### src/rtl/uart_word_encoder.sv
// uart_word_encoder: turns a 34-bit command/data word into an ASCII line
// (command char, hex digits, terminator) paced for a UART transmitter.
module uart_word_encoder #(
  parameter logic [7:0] TERM_CHAR      = 8'h0A,
  parameter bit         SUPPRESS_ZEROS = 1'b1
) (
  input  logic        i_clk,
  input  logic        rst,
  input  logic        i_stb,
  input  logic [33:0] i_word,
  output logic        o_busy,
  output logic        o_drop,
  output logic        o_stb,
  output logic [7:0]  o_byte,
  input  logic        i_tx_busy
);

  typedef enum logic [1:0] {
    IDLE,
    CMD,
    DIGIT,
    TERM
  } state_t;

  state_t      state;
  state_t      state_nxt;
  logic [1:0]  cmd_q;
  logic [31:0] data_q;
  logic [2:0]  idx_q;
  logic [2:0]  idx_nxt;
  logic        stb_q;
  logic [7:0]  byte_q;
  logic        drop_q;
  logic        accept;
  logic        issue;
  logic        stb;
  logic [7:0]  cur_byte;
  logic [3:0]  nib;

  function automatic logic [7:0] cmd_char(input logic [1:0] c);
    logic [7:0] r;
    case (c)
      2'b00:   r = 8'h52;
      2'b01:   r = 8'h57;
      2'b10:   r = 8'h41;
      default: r = 8'h53;
    endcase
    return r;
  endfunction

  function automatic logic [7:0] hex_char(input logic [3:0] n);
    logic [7:0] r;
    if (n < 4'd10) r = 8'h30 + {4'h0, n};
    else           r = 8'h57 + {4'h0, n};
    return r;
  endfunction

  // Index of the first digit to print: top nonzero nibble, never below 0.
  function automatic logic [2:0] start_idx(input logic [31:0] d);
    logic [2:0] r;
    r = 3'd0;
    if (!SUPPRESS_ZEROS) begin
      r = 3'd7;
    end else begin
      for (int i = 1; i < 8; i++) begin
        if (d[4*i +: 4] != 4'h0) r = 3'(i);
      end
    end
    return r;
  endfunction

  assign accept = i_stb && (state == IDLE);
  assign issue  = !i_tx_busy && !stb_q;
  assign nib    = data_q[{idx_q, 2'b00} +: 4];

  // Next-state, digit index and current byte selection.
  always_comb begin
    state_nxt = state;
    idx_nxt   = idx_q;
    stb       = 1'b0;
    cur_byte  = 8'h00;
    case (state)
      IDLE: begin
        if (accept) begin
          state_nxt = CMD;
          idx_nxt   = start_idx(i_word[31:0]);
        end
      end
      CMD: begin
        cur_byte = cmd_char(cmd_q);
        stb      = issue;
        if (issue) state_nxt = DIGIT;
      end
      DIGIT: begin
        cur_byte = hex_char(nib);
        stb      = issue;
        if (issue) begin
          if (idx_q == 3'd0) state_nxt = TERM;
          else               idx_nxt   = idx_q - 3'd1;
        end
      end
      TERM: begin
        cur_byte = TERM_CHAR;
        stb      = issue;
        if (issue) state_nxt = IDLE;
      end
      default: state_nxt = IDLE;
    endcase
  end

  // State, index and strobe history registers.
  always_ff @(posedge i_clk or posedge rst) begin
    if (rst) begin
      state <= IDLE;
      idx_q <= 3'd0;
      stb_q <= 1'b0;
    end else begin
      state <= state_nxt;
      idx_q <= idx_nxt;
      stb_q <= stb;
    end
  end

  // Capture the word only when it is accepted.
  always_ff @(posedge i_clk or posedge rst) begin
    if (rst) begin
      cmd_q  <= 2'b00;
      data_q <= 32'h0;
    end else if (accept) begin
      cmd_q  <= i_word[33:32];
      data_q <= i_word[31:0];
    end
  end

  // Hold the last issued byte between strobes.
  always_ff @(posedge i_clk or posedge rst) begin
    if (rst)      byte_q <= 8'h00;
    else if (stb) byte_q <= cur_byte;
  end

  // Flag a word offered while one is in flight.
  always_ff @(posedge i_clk or posedge rst) begin
    if (rst) drop_q <= 1'b0;
    else     drop_q <= i_stb && (state != IDLE);
  end

  assign o_busy = (state != IDLE);
  assign o_drop = drop_q;
  assign o_stb  = stb;
  assign o_byte = stb ? cur_byte : byte_q;

endmodule

### config.mk
export PLATFORM = ihp-sg13g2
export DESIGN_NAME = uart_word_encoder
export DESIGN_NICKNAME = d
export VERILOG_FILES = /design/src/rtl/uart_word_encoder.sv
export SDC_FILE = /design/constraint.sdc
export NUM_CORES = 1
export LEC_CHECK = 0
export ABC_AREA = 1
export BUFFER_PORTS_ARGS = -buffer_cell sg13g2_buf_2
export CORE_MARGIN = 18
export CORE_UTILIZATION = 40
export CTS_CLUSTER_SIZE = 8
export DETAILED_ROUTE_END_ITERATION = 12
export GPL_ROUTABILITY_DRIVEN = 0
export MAX_ROUTING_LAYER = Metal4
export SYNTH_ARGS = -nofsm -noshare
export SYNTH_HDL_FRONTEND = slang
export SYNTH_SLANG_ARGS = --single-unit
### constraint.sdc
create_clock -name i_clk -period 2 [get_ports i_clk]
set_clock_uncertainty 0.15 [all_clocks]
set_input_delay 0.1 -clock i_clk [delete_from_list [all_inputs] [get_ports i_clk]]
set_output_delay 0.1 -clock i_clk [all_outputs]
set_load 0.02 [all_outputs]
### ihp-sg13g2_excerpts/config.mk
# Some lines of ihp-sg13g2/config.mk
# The design's config.mk overrides what is set with ?=.
export DONT_USE_CELLS += \
sg13g2_lgcp_1 \
sg13g2_sighold \
sg13g2_slgcp_1 \
sg13g2_dfrbp_2
export IO_PLACER_V ?= Metal2
export IO_PLACER_H ?= Metal3
export MIN_ROUTING_LAYER    ?= Metal2
export MAX_ROUTING_LAYER    ?= Metal5
### ihp-sg13g2_excerpts/tech.lef
# Some lines of ihp-sg13g2/lef/sg13g2_tech.lef
LAYER Metal2
  TYPE ROUTING ;
  DIRECTION VERTICAL ;
  PITCH 0.48 ;
  WIDTH 0.20 ;
END Metal2
LAYER Metal3
  TYPE ROUTING ;
  DIRECTION HORIZONTAL ;
  PITCH 0.42 ;
  WIDTH 0.20 ;
END Metal3
LAYER Metal4
  TYPE ROUTING ;
  DIRECTION VERTICAL ;
  PITCH 0.48 ;
  WIDTH 0.20 ;
END Metal4
LAYER Metal5
  TYPE ROUTING ;
  DIRECTION HORIZONTAL ;
  PITCH 0.42 ;
  WIDTH 0.20 ;
END Metal5
# Some lines of ihp-sg13g2/lef/sg13g2_stdcell.lef
SITE CoreSite
  CLASS CORE ;
  SIZE 0.48 BY 3.78 ;
END CoreSite
### ihp-sg13g2_excerpts/setRC.tcl
# Some lines of ihp-sg13g2/setRC.tcl
# kohm/um and pF/um, for estimates until the routed wires are extracted.
set_layer_rc -layer Metal2 -resistance 2.53519E-03 -capacitance 1.69121E-04
set_layer_rc -layer Metal3 -resistance 1.54329E-03 -capacitance 1.82832E-04
set_layer_rc -layer Metal4 -resistance 6.31424E-04 -capacitance 1.66454E-04
set_layer_rc -layer Metal5 -resistance 6.84051E-04 -capacitance 8.57431E-05
set_wire_rc -signal -resistance 2.07259E-03 -capacitance 1.73072E-04
set_wire_rc -clock -resistance 2.48603E-03 -capacitance 1.44812E-04
### ihp-sg13g2_excerpts/cells.lib
/* Excerpt of the cell library that the flow read, with its values unchanged. It holds, for a
   selection of cell families, the type with the most total area after synthesis of the first run.
   It also covers part of the worst setup path after layout of the first run. Delay tables are given
   for some arcs of that path, cut to the rows and columns near its slews and loads. Everything else
   is left out. */
/* ihp-sg13g2/lib/sg13g2_stdcell_typ_1p20V_25C.lib */
library (sg13g2_stdcell_typ_1p20V_25C) {
  delay_model : table_lookup;
  capacitive_load_unit (1,pf);
  leakage_power_unit : "1pW";
  time_unit : "1ns";
  voltage_unit : "1V";
  nom_temperature : 25;
  nom_voltage : 1.2;
  operating_conditions (sg13g2_stdcell_typ_1p20V_25C) {
    process : 1;
    temperature : 25;
    voltage : 1.2;
  }
  lu_table_template (TIMING_DELAY_7x7ds1) {
    variable_1 : input_net_transition;
    variable_2 : total_output_net_capacitance;
  }
  cell (sg13g2_a21oi_2) {
    area : 14.5152;
    pin (Y) {
      direction : "output";
      function : "!((A1*A2)+B1)";
      timing () {
        related_pin : "A1";
        timing_sense : negative_unate;
        timing_type : combinational;
        cell_rise (TIMING_DELAY_7x7ds1) {
          index_1 ("0.0186, 0.0966, 0.174");
          index_2 ("0.001, 0.0468");
          values ( \
            "0.0426892, 0.17852", \
            "0.0672979, 0.210893", \
            "0.0802396, 0.238021" \
          );
        }
      }
    }
    pin (A1) {
      direction : "input";
      capacitance : 0.00581304;
    }
    pin (A2) {
      direction : "input";
      capacitance : 0.00608028;
    }
    pin (B1) {
      direction : "input";
      capacitance : 0.00564011;
    }
  }
  cell (sg13g2_buf_1) {
    area : 7.2576;
    pin (X) {
      direction : "output";
      function : "A";
      timing () {
        related_pin : "A";
        timing_sense : positive_unate;
        timing_type : combinational;
        cell_rise (TIMING_DELAY_7x7ds1) {
          index_1 ("0.0966, 0.174");
          index_2 ("0.0234, 0.039");
          values ( \
            "0.149228, 0.192875", \
            "0.170779, 0.214343" \
          );
        }
      }
    }
    pin (A) {
      direction : "input";
      capacitance : 0.00226339;
    }
  }
  cell (sg13g2_buf_2) {
    area : 9.072;
    pin (X) {
      direction : "output";
      function : "A";
      timing () {
        related_pin : "A";
        timing_sense : positive_unate;
        timing_type : combinational;
        cell_rise (TIMING_DELAY_7x7ds1) {
          index_1 ("0.0186, 0.0966");
          index_2 ("0.001, 0.0468");
          values ( \
            "0.0560683, 0.126202", \
            "0.0935084, 0.164723" \
          );
        }
      }
    }
    pin (A) {
      direction : "input";
      capacitance : 0.00261926;
    }
  }
  cell (sg13g2_dfrbpq_1) {
    area : 48.9888;
    cell_leakage_power : 510.516;
    pin (Q) {
      direction : "output";
      function : "IQ";
      timing () {
        related_pin : "CLK";
        timing_sense : non_unate;
        timing_type : rising_edge;
        cell_rise (TIMING_DELAY_7x7ds1) {
          index_1 ("0.0186, 0.0966, 0.174");
          index_2 ("0.0234, 0.039");
          values ( \
            "0.221556, 0.264872", \
            "0.259702, 0.303134", \
            "0.28525, 0.328671" \
          );
        }
      }
    }
    pin (CLK) {
      direction : "input";
      capacitance : 0.00276968;
    }
    pin (D) {
      direction : "input";
      capacitance : 0.00141962;
    }
    pin (RESET_B) {
      direction : "input";
      capacitance : 0.00508666;
    }
    ff (IQ,IQN) {
      clear : "RESET_B'";
      clocked_on : "CLK";
      next_state : "D";
    }
  }
  cell (sg13g2_mux2_1) {
    area : 18.144;
    cell_leakage_power : 246.339;
    pin (X) {
      direction : "output";
      function : "(!S*A0)+(S*A1)";
    }
    pin (A0) {
      direction : "input";
      capacitance : 0.00278055;
    }
    pin (A1) {
      direction : "input";
      capacitance : 0.00288461;
    }
    pin (S) {
      direction : "input";
      capacitance : 0.00505031;
    }
  }
  cell (sg13g2_nand2_1) {
    area : 7.2576;
    cell_leakage_power : 81.2456;
    pin (Y) {
      direction : "output";
      function : "!(A*B)";
    }
    pin (A) {
      direction : "input";
      capacitance : 0.00288593;
    }
    pin (B) {
      direction : "input";
      capacitance : 0.00297812;
    }
  }
  cell (sg13g2_nand2_2) {
    area : 10.8864;
    pin (Y) {
      direction : "output";
      function : "!(A*B)";
      timing () {
        related_pin : "A";
        timing_sense : negative_unate;
        timing_type : combinational;
        cell_fall (TIMING_DELAY_7x7ds1) {
          index_1 ("0.0186, 0.0966");
          index_2 ("0.001, 0.0468");
          values ( \
            "0.027759, 0.128487", \
            "0.0486642, 0.169885" \
          );
        }
      }
    }
    pin (A) {
      direction : "input";
      capacitance : 0.00559162;
    }
    pin (B) {
      direction : "input";
      capacitance : 0.00571313;
    }
  }
  cell (sg13g2_nand3_1) {
    area : 9.072;
    pin (Y) {
      direction : "output";
      function : "!(A*B*C)";
      timing () {
        related_pin : "B";
        timing_sense : negative_unate;
        timing_type : combinational;
        cell_rise (TIMING_DELAY_7x7ds1) {
          index_1 ("0.0186, 0.0966");
          index_2 ("0.001, 0.0234");
          values ( \
            "0.0295372, 0.0930953", \
            "0.057047, 0.136423" \
          );
        }
      }
    }
    pin (A) {
      direction : "input";
      capacitance : 0.00287977;
    }
    pin (B) {
      direction : "input";
      capacitance : 0.00300949;
    }
    pin (C) {
      direction : "input";
      capacitance : 0.00297917;
    }
  }
  cell (sg13g2_nor2_1) {
    area : 7.2576;
    pin (Y) {
      direction : "output";
      function : "!(A+B)";
      timing () {
        related_pin : "B";
        timing_sense : negative_unate;
        timing_type : combinational;
        cell_rise (TIMING_DELAY_7x7ds1) {
          index_1 ("0.0186, 0.0966");
          index_2 ("0.001, 0.0234");
          values ( \
            "0.0354437, 0.167884", \
            "0.0583183, 0.203188" \
          );
        }
      }
    }
    pin (A) {
      direction : "input";
      capacitance : 0.00304068;
    }
    pin (B) {
      direction : "input";
      capacitance : 0.00291906;
    }
  }
  cell (sg13g2_o21ai_1) {
    area : 9.072;
    cell_leakage_power : 126.64;
    pin (Y) {
      direction : "output";
      function : "!((A1+A2)*B1)";
    }
    pin (A1) {
      direction : "input";
      capacitance : 0.00337155;
    }
    pin (A2) {
      direction : "input";
      capacitance : 0.0033406;
    }
    pin (B1) {
      direction : "input";
      capacitance : 0.00320963;
    }
  }
}
# == Yosys cells after proc, flatten, opt, wreduce, memory -nomap -nowiden ==
# Cells that the tools add are included.
# word_totals
input_bits,38
output_inout_bits,11
elab_cells,65
reg_bits,49
# classes
addsub,3
n_reduce_logical,20
eq_ne,11
n_shift,1
n_mux,22
order_cmp,1
# ops
op,count
$shiftx A32 B6 Y4,1
$reduce_bool A4 Y1,7
$mux W3,9
$pmux W8 S3,1
$mux W8,2
$pmux W5 S3,1
$ne A2 B2 Y1 const B,6
$mux W2,5
$add A7 B4 Y8 const A,1
$pmux W2 S4,1
$add A6 B4 Y7 const A,1
$eq A2 B2 Y1 const B,3
$pmux W3 S2,1
$reduce_and A5 Y1,1
$eq A2 B1 Y1 const B,2
$logic_not A2 Y1,2
$lt A4 B4 Y1 const B,1
$reduce_and A4 Y1,1
$reduce_bool A2 Y1,2
$logic_and A1 B1 Y1,3
$logic_not A3 Y1,1
$reduce_or A3 Y1,1
$sub A3 B1 Y3 const B,1
$logic_not A1 Y1,2
$mux W1,2

# == Longest topological paths before layout ==
# Gate-level depths: netlist of the first run.
# depth
ltp_word,10
depth_mapped,12
ltp_nobuf,11

# == Worst setup path after synthesis of the first run ==
# No wires, ideal clock.
# synth_timing
kind,register -> register
startpoint,reg idx_q[2]
endpoint,reg byte_q[6]
path_buffers,1
path_stages_with_launch,8
setup_slack_ns,0.678
arrival_time_ns,0.984
t_required_ns,1.661
cell_sequence,dfrbpq_1 > buf_8 > nor2_2 > nor3_1 > nor2_2 > nand2_2 > nand3_1 > o21ai_1
# synth_between
elab_chain_cells,5
word_cells_on_any_way,7
# synth_rtl
element,line,source
start: declaration,29,logic [2:0] idx_q;
start signal: assignment,119,idx_q <= idx_nxt;
$shiftx A32 B6 Y4 (*),74,"assign nib = data_q[{idx_q, 2'b00} +: 4];"
"$add A7 B4 Y8, or another cell as far along",54,"else r = 8'h57 + {4'h0, n};"
$mux W8 (*),53,"if (n < 4'd10) r = 8'h30 + {4'h0, n};"
$pmux W8 S3 (*),82,case (state)
$mux W8 (*),--,
via o_byte[6],14,"output logic [7:0] o_byte,"
end signal: assignment,138,else if (stb) byte_q <= cur_byte;
end: declaration,32,logic [7:0] byte_q;
# The timed path passes the listed nets; every way through them passes the cells marked *.
# A chain may end at the register's enable or synchronous reset.

# == Final worst setup path of the first run ==
# layout_timing
startpoint,reg idx_q[2]
endpoint,out o_byte[1]
# layout_between
elab_chain_cells,5
word_cells_on_any_way,7
# layout_rtl
element,line
$shiftx A32 B6 Y4 (*),74
"$add A7 B4 Y8, or another cell as far along",54
$mux W8 (*),53
$pmux W8 S3 (*),82
$mux W8 (*),--
end: declaration,14
# Every way passes the cells marked *; elsewhere a longest branch is shown, timed or not.

# == Cells and area after synthesis of the first run, for the excerpt's cell types ==
# synth_cells_by_type
lib_cell,count,area_um2
dfrbpq_1,49,2400.5
nand2_1,53,384.7
o21ai_1,28,254.0
mux2_1,12,217.7
nor2_1,30,217.7
nand3_1,21,190.5
nand2_2,12,130.6
a21oi_2,3,43.5
buf_2,3,27.2
buf_1,2,14.5
other types (18),105,1039.5
all cells,318,4920.5

# == Cell delays on the worst setup path of the routed design of the first run ==
# Loads are pin plus wire capacitance. Wire resistance can move a delay away from a plain table lookup.
# layout_launch
kind,register -> output
launch_clock_arrival_ns,0.2311
# layout_arcs
lib_cell,pins,edge_in_out,wire_delay_in_ns,input_transition_ns,fanout,load_cap_pF,cell_delay_ns
dfrbpq_1,CLK -> Q,rise -> rise,0.0000,0.0460,4,0.0348,0.2662
buf_1,A -> X,rise -> rise,0.0002,0.1462,8,0.0376,0.2027
nor2_1,A -> Y,rise -> fall,0.0002,0.1589,1,0.0111,0.1031
nor2b_1,A -> Y,fall -> rise,0.0003,0.0693,1,0.0033,0.0646
nand2_1,A -> Y,rise -> fall,0.0000,0.0545,2,0.0079,0.0722
nand3_1,B -> Y,fall -> rise,0.0001,0.0602,1,0.0046,0.0558
nand2_1,B -> Y,rise -> fall,0.0000,0.0539,2,0.0094,0.0831
nor2_1,B -> Y,fall -> rise,0.0001,0.0663,1,0.0040,0.0685
nand3_1,A -> Y,rise -> fall,0.0000,0.0591,1,0.0057,0.0868
nand2_1,B -> Y,fall -> rise,0.0001,0.0744,1,0.0074,0.0666
nand2_2,A -> Y,rise -> fall,0.0001,0.0515,1,0.0081,0.0536
a21oi_2,A1 -> Y,fall -> rise,0.0001,0.0453,2,0.0059,0.0659
buf_2,A -> X,rise -> rise,0.0000,0.0572,1,0.0224,0.1074
# layout_capture
arrival_time_ns,1.5289
t_required_ns,1.7500
setup_slack_ns,0.2211

==> run_results.csv, run 1 <==
group,metric,value,unit
clock_tree,cts_setup_buffers,0,
clock_tree,cts_buffers,9,
detailed_routing,viasPerCell,5.56,
yosys,synth_comb_area_leader,"simple AND/OR/NAND/NOR gates",
clock_tree,ctsHoldBuffers,36,
worst_setup_path,critical_path_buf_inv_count,2,
yosys,yosysWarningCount,1,
place,dp_hpwl,7280,um
yosys,synthesis.area,0.00492,mm2
clock_tree,path_clk_slew,50,ps
global_route,grt_overflow,0,
floorplan,fp.dieH,147,um
timing,slew-limit-headroom,86.6,%
detailed_routing,drt-initial-drc-count,132,
yosys,synth.area.mux_share,4.42,%
detailed_routing,ant_nets,0,
timing,setup-violations-final,0,
detailed_routing,wl_metal2,5480,um
floorplan,initial_core_util,40.7,%
clock_tree,htree_num_levels,3,
floorplan,io_pins,49,
timing,maxSlewViolCount,0,
place,io_buffers,48,
global_route,grt_pass1_wl,15900,um
clock_tree,clkSinkCount,49,
timing,worstMarginPinSlew,335,ps
yosys,synth_commonest_cells,"53 x nand2_1, 49 x dfrbpq_1, 34 x inv_1, 30 x nor2_1, 28 x o21ai_1",
yosys,synth_top_area_share,48.8,%
worst_hold_path,hp-class,"input port to async pin",
detailed_routing,wl_metal4,139,um
run_status,status,"finished clean",
worst_setup_path,cp_slowest_cell,"dfrbpq_1",
pwr,peakVddDrop,18.5,mV
yosys,synth_area_leader_cell,"dfrbpq_1",
cells_and_area,area_growth,23.5,%
yosys,synth.most_common_cell,"nand2_1",
timing,fin_crit,1780,ps
global_route,grt.total_usage,9.02,%
worst_setup_path,setup.worst_path.start_class,"flop",
pwr,p_per_area,628,mW/mm2
job,max_cap_violations,0,
yosys,synth_xor_area_share,0,%
pwr,leakage,408,nW
clock_tree,cts_tree,"done",
yosys,synth_nets,356,
yosys,synthSimpleGateAreaFrac,26.8,%
yosys,yosysSeqAreaShare,48.8,%
global_route,grt_start_max_net_pins,9,
clock_tree,cts_resized,0,
floorplan,n_tap_cell,0,
clock_tree,clk_path_buf_depth,2,
worst_setup_path,r2r-end,"byte_q[1]$_DFF_PP0_",
floorplan,core_area,0.0121,mm2
timing,setup-tns-final,0,ps
detailed_routing,finalWirelength,9720,um
pwr,netSwitchingPower,0.00114,W
detailed_routing,routedWlPerCell,22.4,um
worst_setup_path,worstPathCellList,"buf_1 -> nor2_1 -> nor2b_1 -> nand2_1 -> nand3_1 -> nand2_1 -> nor2_1 -> nand3_1 -> nand2_1 -> nand2_2 -> a21oi_2 -> buf_2",
yosys,synthTopCellsByArea,"dfrbpq_1 49%, nand2_1 7.8%, o21ai_1 5.2%",
cells_and_area,design_area,0.00607,mm2
worst_setup_path,rr_worst_depth,11,
worst_setup_path,crit_fanout,8,
worst_setup_path,reg2reg_from,"idx_q[2]$_DFFE_PP0P_",
worst_setup_path,cpMostUsedCell,"nand2_1",
yosys,synth_cell_type_count,28,
yosys,synth-seq-cells,49,
worst_setup_path,cp_top_family,"simple AND/OR/NAND/NOR gates",
pwr,seq_power_share,54.5,%
place,post_dp_cell_area,0.00532,mm2
yosys,avgSynthCellArea,15.5,um2
worst_setup_path,end_kind,"output pin",
global_route,grt_pass1_vias,2562,
timing,fmax,0.562,GHz
cells_and_area,fin_nets,467,
global_route,grt_antenna_before_repair,0,
pwr,comb_power_share,35.3,%
timing,whs,39.2,ps
cells_and_area,post_route_cells_drive_above_1_share,21.4,%
worst_setup_path,cp_slowest_stage_delay,270,ps
yosys,ys.flop_type,"dfrbpq_1",
floorplan,rows,29,
worst_setup_path,rrSetupSlack,540,ps
pwr,p_int,0.00268,W
cells_and_area,n_antenna_cell,0,
timing,rsz0062_at_grt,"false",
cells_and_area,nFillCells,726,
floorplan,dieArea,0.0216,mm2
detailed_routing,num_vias,2412,
detailed_routing,wl_metal3,4100,um
detailed_routing,drc,0,
worst_setup_path,crit_required,1750,ps
clock_tree,cts_root_buf,"buf_4",
yosys,synthCells,318,
timing,hold_viol_final,0,
worst_setup_path,worstPathArrival,1530,ps
pwr,clkPwrFrac,10.2,%
clock_tree,insertion_delay,230,ps
pwr,swShare,29.8,%
timing,drv_fanout,0,
detailed_routing,drtPass1Iterations,4,
timing,timing.final.crit_share,88.9,%
floorplan,die_x,147,um
yosys,synth_compound_area_share,10.1,%
worst_setup_path,path_class,"flop to output pin",
cells in the final DEF, fill, tap and decap left out, types with 2 or more instances in the layout:
cell	instances
a22oi_1	3
mux2_1	12
nor4_1	4
nor2_2	15
a21oi_1	17
dlygate4sd3_1	36
inv_8	2
buf_1	28
buf_4	9
nand2_2	12
nor2_1	30
nand2_1	53
nand3_1	21
buf_2	48
nor2b_1	2
o21ai_1	28
inv_2	2
dfrbpq_1	49
a21oi_2	3
nor3_1	3
nand2b_1	11
inv_1	41
how the worst max path moves through the flow:
stage | from | to | slack [ps] | depth (start not counted)
3_5_place_dp | idx_q[0]$_DFFE_PP0P_ | o_byte[3] | 490 | 10
6_report | idx_q[2]$_DFFE_PP0P_ | o_byte[1] | 220 | 12
2_1_floorplan | idx_q[2]$_DFFE_PP0P_ | byte_q[6]$_DFF_PP0_ | 680 | 7
3_3_place_gp | idx_q[2]$_DFFE_PP0P_ | o_byte[2] | 510 | 11
5_1_grt | idx_q[2]$_DFFE_PP0P_ | o_byte[1] | 60 | 12
4_1_cts | idx_q[0]$_DFFE_PP0P_ | o_byte[3] | 220 | 10
final cells by class:
| cell class | count | area (um2) | share of cell area, % |
|---|---|---|---|
| multi-input combinational | 218 | 2030 | 33.5 |
| inverter | 39 | 247 | 4.06 |
| clock inverter | 7 | 38.1 | 0.627 |
| clock buffer | 9 | 131 | 2.15 |
| sequential | 49 | 2400 | 39.5 |
| timing repair buffer | 112 | 1230 | 20.2 |
power groups by stage:
stage	Combinational, W	Sequential (W)	Clock (W)
floorplan	0.00106	0.00206	0
global placement	0.00129	0.00210	0
detailed placement	0.00129	0.00211	0
CTS	0.00135	0.00209	0.000403
global route	0.00151	0.00211	0.000441
finish	0.00135	0.00208	0.000389
stage by stage:
step | power [W] | worst slack [ps] | std cells | util [%]
after floorplan | 0.00312 | 678 | 318 | -
after global placement | 0.00339 | 507 | 382 | 43.9
after detailed placement | 0.00340 | 494 | 382 | 43.9
after CTS | 0.00384 | 218 | 434 | 50.2
after global routing | 0.00407 | 57.2 | 434 | 50.2
final | 0.00382 | 221 | 434 | 50.2
worst reg2reg max path: stages, from the launching register on:
cell and delay [ps]:
dfrbpq_1 270, buf_1 200, nor2_1 100, nor2b_1 60, nand2_1 70, nand3_1 60, nand2_1 80, nor2_1 70
nand3_1 90, nand2_1 70, nand2_2 50, a21oi_2 70
metal layers:
metal	track usage [%]	share of wire [%]
Metal2	17.3	56
Metal3	9.57	42
Metal4	0	1.4
Metal5	-	0
kinds of logic (layout without fill, tap and decap cells):
family                 count (synthesis)  count (layout)
AOI/OAI and AO/OA                     52              52
buffers and inverters                 51             167
DFF                                   49              49
muxes                                 12              12
and+or+nand+nor                      154             154
flip-flops by register name, indices dropped and copies added (netlist names):
signal,count
byte_q,8
cmd_q,2
data_q,32
stb_q,1
state,2
o_drop,1
idx_q,3
Note: power is estimated with default switching activity, not from simulation.
==> run 2: changes to the inputs <==
BUFFER_PORTS_ARGS = -buffer_cell sg13g2_buf_4   (was -buffer_cell sg13g2_buf_2)
==> run_results.csv, run 2 (same netlist as run 1, synthesis figures left out) <==
group,metric,value,unit
run_status,status,"finished clean",
floorplan,core_area,0.0121,mm2
worst_setup_path,rr_worst_depth,11,
global_route,grt_pass1_vias,2487,
clock_tree,clk_path_buf_depth,2,
clock_tree,insertion_delay,240,ps
cells_and_area,top_regs,"data_q: 32 flops, byte_q: 8 flops, idx_q: 3 flops",
pwr,netSwitchingPower,0.00113,W
clock_tree,htree_num_levels,3,
floorplan,io_pins,49,
timing,setup-tns-final,0,ps
pwr,power.total,0.00388,W
worst_setup_path,crit_fanout,8,
cells_and_area,area_growth,28.2,%
global_route,grt.total_usage,8.65,%
global_route,grt_start_max_net_pins,9,
cells_and_area,finalNonFillerCells,429,
cells_and_area,fin_nets,462,
cells_and_area,largest_reg_flops,32,
detailed_routing,viasPerCell,5.51,
place,post-place-cells,377,
timing,maxSlewViolCount,0,
global_route,grt_pass1_wl,15200,um
worst_setup_path,crit_required,1750,ps
pwr,p_int,0.00275,W
worst_setup_path,worstSetupStartpoint,"idx_q[2]$_DFFE_PP0P_",
worst_setup_path,worstPathCellList,"buf_1 -> a21oi_1 -> nand2_1 -> nand3_1 -> nand2_2 -> nand2_2 -> o21ai_1 -> nand2_1 -> o21ai_1 -> buf_4",
timing,hold_viol_final,0,
cells_and_area,post_route_cells_drive_above_1_share,22.4,%
global_route,grt_overflow,0,
floorplan,die_x,147,um
timing,fmax,0.549,GHz
pwr,leakage,405,nW
job,max_cap_violations,0,
clock_tree,cts_root_buf,"buf_4",
worst_setup_path,reg2reg_from,"idx_q[2]$_DFFE_PP0P_",
detailed_routing,num_vias,2364,
detailed_routing,finalWirelength,9480,um
floorplan,n_tap_cell,0,
cells_and_area,design_area,0.00631,mm2
floorplan,rows,29,
place,dp_hpwl,7530,um
timing,slew-limit-headroom,85.8,%
floorplan,dieArea,0.0216,mm2
cells_and_area,layout_commonest_cell,"buf_4",
worst_setup_path,worstSetupEndpoint,"o_byte[3]",
cells_and_area,n_antenna_cell,0,
worst_setup_path,worst-path-stages,10,
timing,timing.final.crit_share,91.0,%
pwr,swShare,29.2,%
clock_tree,clkSinkCount,49,
cells_and_area,nFillCells,689,
cells_and_area,top_register,"data_q",
pwr,seq_power_share,53.9,%
worst_setup_path,critical_path_buf_inv_count,2,
worst_setup_path,r2r-end,"byte_q[1]$_DFF_PP0_",
cells_and_area,multi_input_area,0.00203,mm2
worst_setup_path,rrSetupSlack,510,ps
timing,worstMarginPinSlew,356,ps
timing,setup-violations-final,0,
global_route,grt_use_metal4,0,%
clock_tree,path_clk_slew,50,ps
pwr,p_per_area,615,mW/mm2
clock_tree,cts_tree,"done",
worst_setup_path,worstPathArrival,1570,ps
place,io_buffers,48,
detailed_routing,ant_nets,0,
timing,rsz0062_at_grt,"false",
cells_and_area,final_cell_mix,"58 x buf_4, 53 x nand2_1, 49 x dfrbpq_1",
detailed_routing,drtPass1Iterations,4,
pwr,comb_power_share,36.1,%
cells_and_area,ff_latch_area,0.00240,mm2
worst_setup_path,path_class,"flop to output pin",
pwr,peakVddDrop,7.70,mV
worst_setup_path,cp_top_family,"simple AND/OR/NAND/NOR gates",
cells_and_area,final_core_util,52.1,%
pwr,clkPwrFrac,9.9,%
worst_hold_path,hp-class,"input port to async pin",
floorplan,fp.dieH,147,um
detailed_routing,drt-initial-drc-count,81,
clock_tree,cts_setup_buffers,0,
worst_setup_path,end_kind,"output pin",
timing,drv_fanout,0,
floorplan,initial_core_util,40.7,%
worst_setup_path,cp_slowest_stage_delay,320,ps
detailed_routing,routedWlPerCell,22.1,um
detailed_routing,drc,0,
global_route,grt_busiest_layer,"Metal2",
global_route,grt_antenna_before_repair,0,
clock_tree,cts_buffers,9,
worst_setup_path,cp_slowest_cell,"dfrbpq_1",
global_route,gr-usage-metal3,9.67,%
place,post_dp_cell_area,0.00555,mm2
timing,fin_crit,1820,ps
worst_setup_path,setup.worst_path.start_class,"flop",
global_route,use_metal2,16.0,%
-- run 2: cell types whose count changed in the layout (fill, tap and decap cells not counted), sizes merged --
| cell | delta |
|---|---|
| buf | -5 |
-- run 2: per-layer routing --
layer / part of all wire, % / wire length [um]
Metal5: 0 / 0
Metal2: 55 / 5260
Metal3: 42 / 4020
Metal4: 2.1 / 200
-- run 2: power by group through the flow --
stage                     clock (W)  combinational, W  sequential (W)
final                      0.000385           0.00140         0.00209
after detailed placement          0           0.00136         0.00211
after global routing       0.000433           0.00156         0.00213
after CTS                  0.000398           0.00141         0.00210
after global placement            0           0.00135         0.00211
after floorplan                   0           0.00106         0.00206
-- run 2: worst min path at each step --
stage	start	to	slack, ps	cells after the start
floorplan	i_word[32]	cmd_q[0]$_DFFE_PP0P_	50	2
global placement	byte_q[7]$_DFF_PP0_	byte_q[7]$_DFF_PP0_	120	1
detailed placement	byte_q[7]$_DFF_PP0_	byte_q[7]$_DFF_PP0_	120	1
CTS	rst	byte_q[7]$_DFF_PP0_	70	2
global route	rst	byte_q[6]$_DFF_PP0_	100	2
finish	rst	byte_q[7]$_DFF_PP0_	70	2
-- run 2: timing repair --
action                                  4_1_cts  5_1_grt
hold buffers                                 36        0
endpoints found under the setup margin        0        3
endpoints found under the hold margin        37        0
gates resized for setup                       0        1
-- run 2: final cells by class --
cell class                 instances  area share, %
timing repair buffer             107           23.2
inverter                          39           3.91
clock inverter                     7          0.604
multi-input combinational        218           32.2
sequential                        49           38.0
clock buffer                       9           2.07
-- run 2: per-stage QoR --
step | hold WS (ps) | setup WS (ps)
after detailed placement | 123 | 399
after CTS | 74.8 | 128
after global routing | 99.0 | 11.6
final | 71.8 | 179
after floorplan | 49.4 | 678
after global placement | 116 | 428
==> run 3: changes to the inputs <==
CELL_PAD_IN_SITES_DETAIL_PLACEMENT = 0   (was unset)
CELL_PAD_IN_SITES_GLOBAL_PLACEMENT = 2   (was unset)
PLACE_DENSITY_LB_ADDON = 0.1   (was unset)
==> run_results.csv, run 3 (same netlist as run 1, synthesis figures left out) <==
group,metric,value,unit
timing,setup-violations-final,0,
cells_and_area,design_area,0.00634,mm2
floorplan,die_x,147,um
detailed_routing,ant_nets,0,
worst_setup_path,worstPathCellList,"buf_2 -> nand2_1 -> nand3_1 -> nand3_1 -> nand2_2 -> nand2_2 -> o21ai_1 -> nand2_1 -> o21ai_1 -> buf_4",
worst_setup_path,path_class,"flop to output pin",
floorplan,n_tap_cell,0,
timing,maxSlewViolCount,0,
cells_and_area,post_route_cells_drive_above_1_share,23.1,%
detailed_routing,drtPass1Iterations,4,
cells_and_area,final_cell_mix,"58 x buf_4, 53 x nand2_1, 49 x dfrbpq_1",
floorplan,io_pins,49,
job,max_cap_violations,0,
floorplan,core_area,0.0121,mm2
timing,fin_crit,1780,ps
cells_and_area,area_growth,28.8,%
clock_tree,cts_root_buf,"buf_4",
worst_setup_path,crit_required,1750,ps
clock_tree,path_clk_slew,50,ps
timing,setup-tns-final,0,ps
timing,worst_slack,224,ps
cells_and_area,n_antenna_cell,0,
worst_setup_path,crit_fanout,8,
cells_and_area,layout_commonest_cell,"buf_4",
cells_and_area,top_regs,"data_q: 32 flops, byte_q: 8 flops, idx_q: 3 flops",
cells_and_area,multi_input_area,0.00203,mm2
floorplan,rows,29,
clock_tree,cts_setup_buffers,0,
cells_and_area,finalNonFillerCells,432,
pwr,leakage,404,nW
place,post_dp_cell_area,0.00558,mm2
global_route,grt_antenna_before_repair,0,
clock_tree,cts_buffers,9,
timing,slew-limit-headroom,86.9,%
cells_and_area,largest_reg_flops,32,
cells_and_area,nFillCells,686,
worst_setup_path,cp_slowest_stage_delay,290,ps
floorplan,initial_core_util,40.7,%
worst_setup_path,end_kind,"output pin",
place,place_ws,398,ps
clock_tree,cts_tree,"done",
place,io_buffers,48,
cells_and_area,top_register,"data_q",
clock_tree,insertion_delay,230,ps
clock_tree,htree_num_levels,3,
worst_setup_path,worstPathArrival,1530,ps
timing,worstMarginPinSlew,328,ps
global_route,grt.total_usage,9.14,%
clock_tree,clkSinkCount,49,
global_route,grt_pass1_vias,2485,
global_route,grt_overflow,0,
floorplan,fp.dieH,147,um
detailed_routing,drt-initial-drc-count,94,
timing,hold_viol_final,0,
clock_tree,clk_path_buf_depth,2,
detailed_routing,num_vias,2317,
timing,rsz0062_at_grt,"false",
worst_setup_path,rrSetupSlack,540,ps
worst_setup_path,setup.worst_path.start_class,"flop",
timing,fmax,0.563,GHz
detailed_routing,viasPerCell,5.36,
timing,timing.final.crit_share,88.8,%
timing,drv_fanout,0,
global_route,grt_start_max_net_pins,9,
pwr,p_per_area,618,mW/mm2
place,post-place-cells,380,
worst_hold_path,hp-class,"input port to async pin",
place,dp_hpwl,7730,um
cells_and_area,ff_latch_area,0.00240,mm2
detailed_routing,routedWlPerCell,23.0,um
run_status,status,"finished clean",
timing,whs,49.0,ps
worst_setup_path,cp_slowest_cell,"dfrbpq_1",
cells_and_area,fin_nets,465,
global_route,grt_pass1_wl,15800,um
detailed_routing,drc,0,
pwr,peakVddDrop,8.03,mV
floorplan,dieArea,0.0216,mm2
detailed_routing,finalWirelength,9930,um
run 3: where the power goes:
part / switching, W / internal (W)
Combinational: 0.000781 / 0.000638
Sequential: 0.000157 / 0.00194
Clock: 0.000224 / 0.000176
Total: 0.00116 / 0.00275
run 3: routing by layer:
layer | wire [um] | GRT usage, %
Metal5 | 0 | -
Metal4 | 86 | 0.151
Metal3 | 4350 | 10.1
Metal2 | 5490 | 16.9
run 3: path summary, 6_finish.rpt:
path                                           start                     end  cells after the start
worst max-delay path            idx_q[2]$_DFFE_PP0P_               o_byte[3]                     10
worst min register to register   byte_q[7]$_DFF_PP0_     byte_q[7]$_DFF_PP0_                      1
worst max register to register  state[0]$_DFFE_PP0P_   data_q[8]$_DFFE_PP0P_                      6
min in group i_clk               byte_q[7]$_DFF_PP0_     byte_q[7]$_DFF_PP0_                      1
max in group asynchronous                        rst  data_q[10]$_DFFE_PP0P_                      4
worst min-delay path                             rst        o_drop$_DFF_PP0_                      2
run 3: per-stage QoR:
stage / power, W / util [%]
after floorplan: 0.00312 / -
after CTS: 0.00394 / 52.3
after global placement: 0.00348 / 46.1
final: 0.00391 / 52.4
after detailed placement: 0.00350 / 46.1
after global routing: 0.00417 / 52.4
run 3: critical path: cells and delay by family, from the launching register on:
kind                   cells  cell delay, ps
AO/OA/AOI/OAI              2             180
buffers and inverters      2             330
flip-flops                 1             290
AND/OR/NAND/NOR            6             500
run 3: repair_timing:
action,4_1_cts,5_1_grt
hold buffers,36,0
gates resized for setup,0,3
setup endpoints to repair,0,3
endpoints found under the hold margin,36,0
run 3: area by class of cell:
class	count	area share, %
Clock buffer	9	2.06
Clock inverter	7	0.601
Inverter	39	3.89
Multi-Input combinational cell	218	32.1
Sequential cell	49	37.9
Timing Repair Buffer	110	23.5
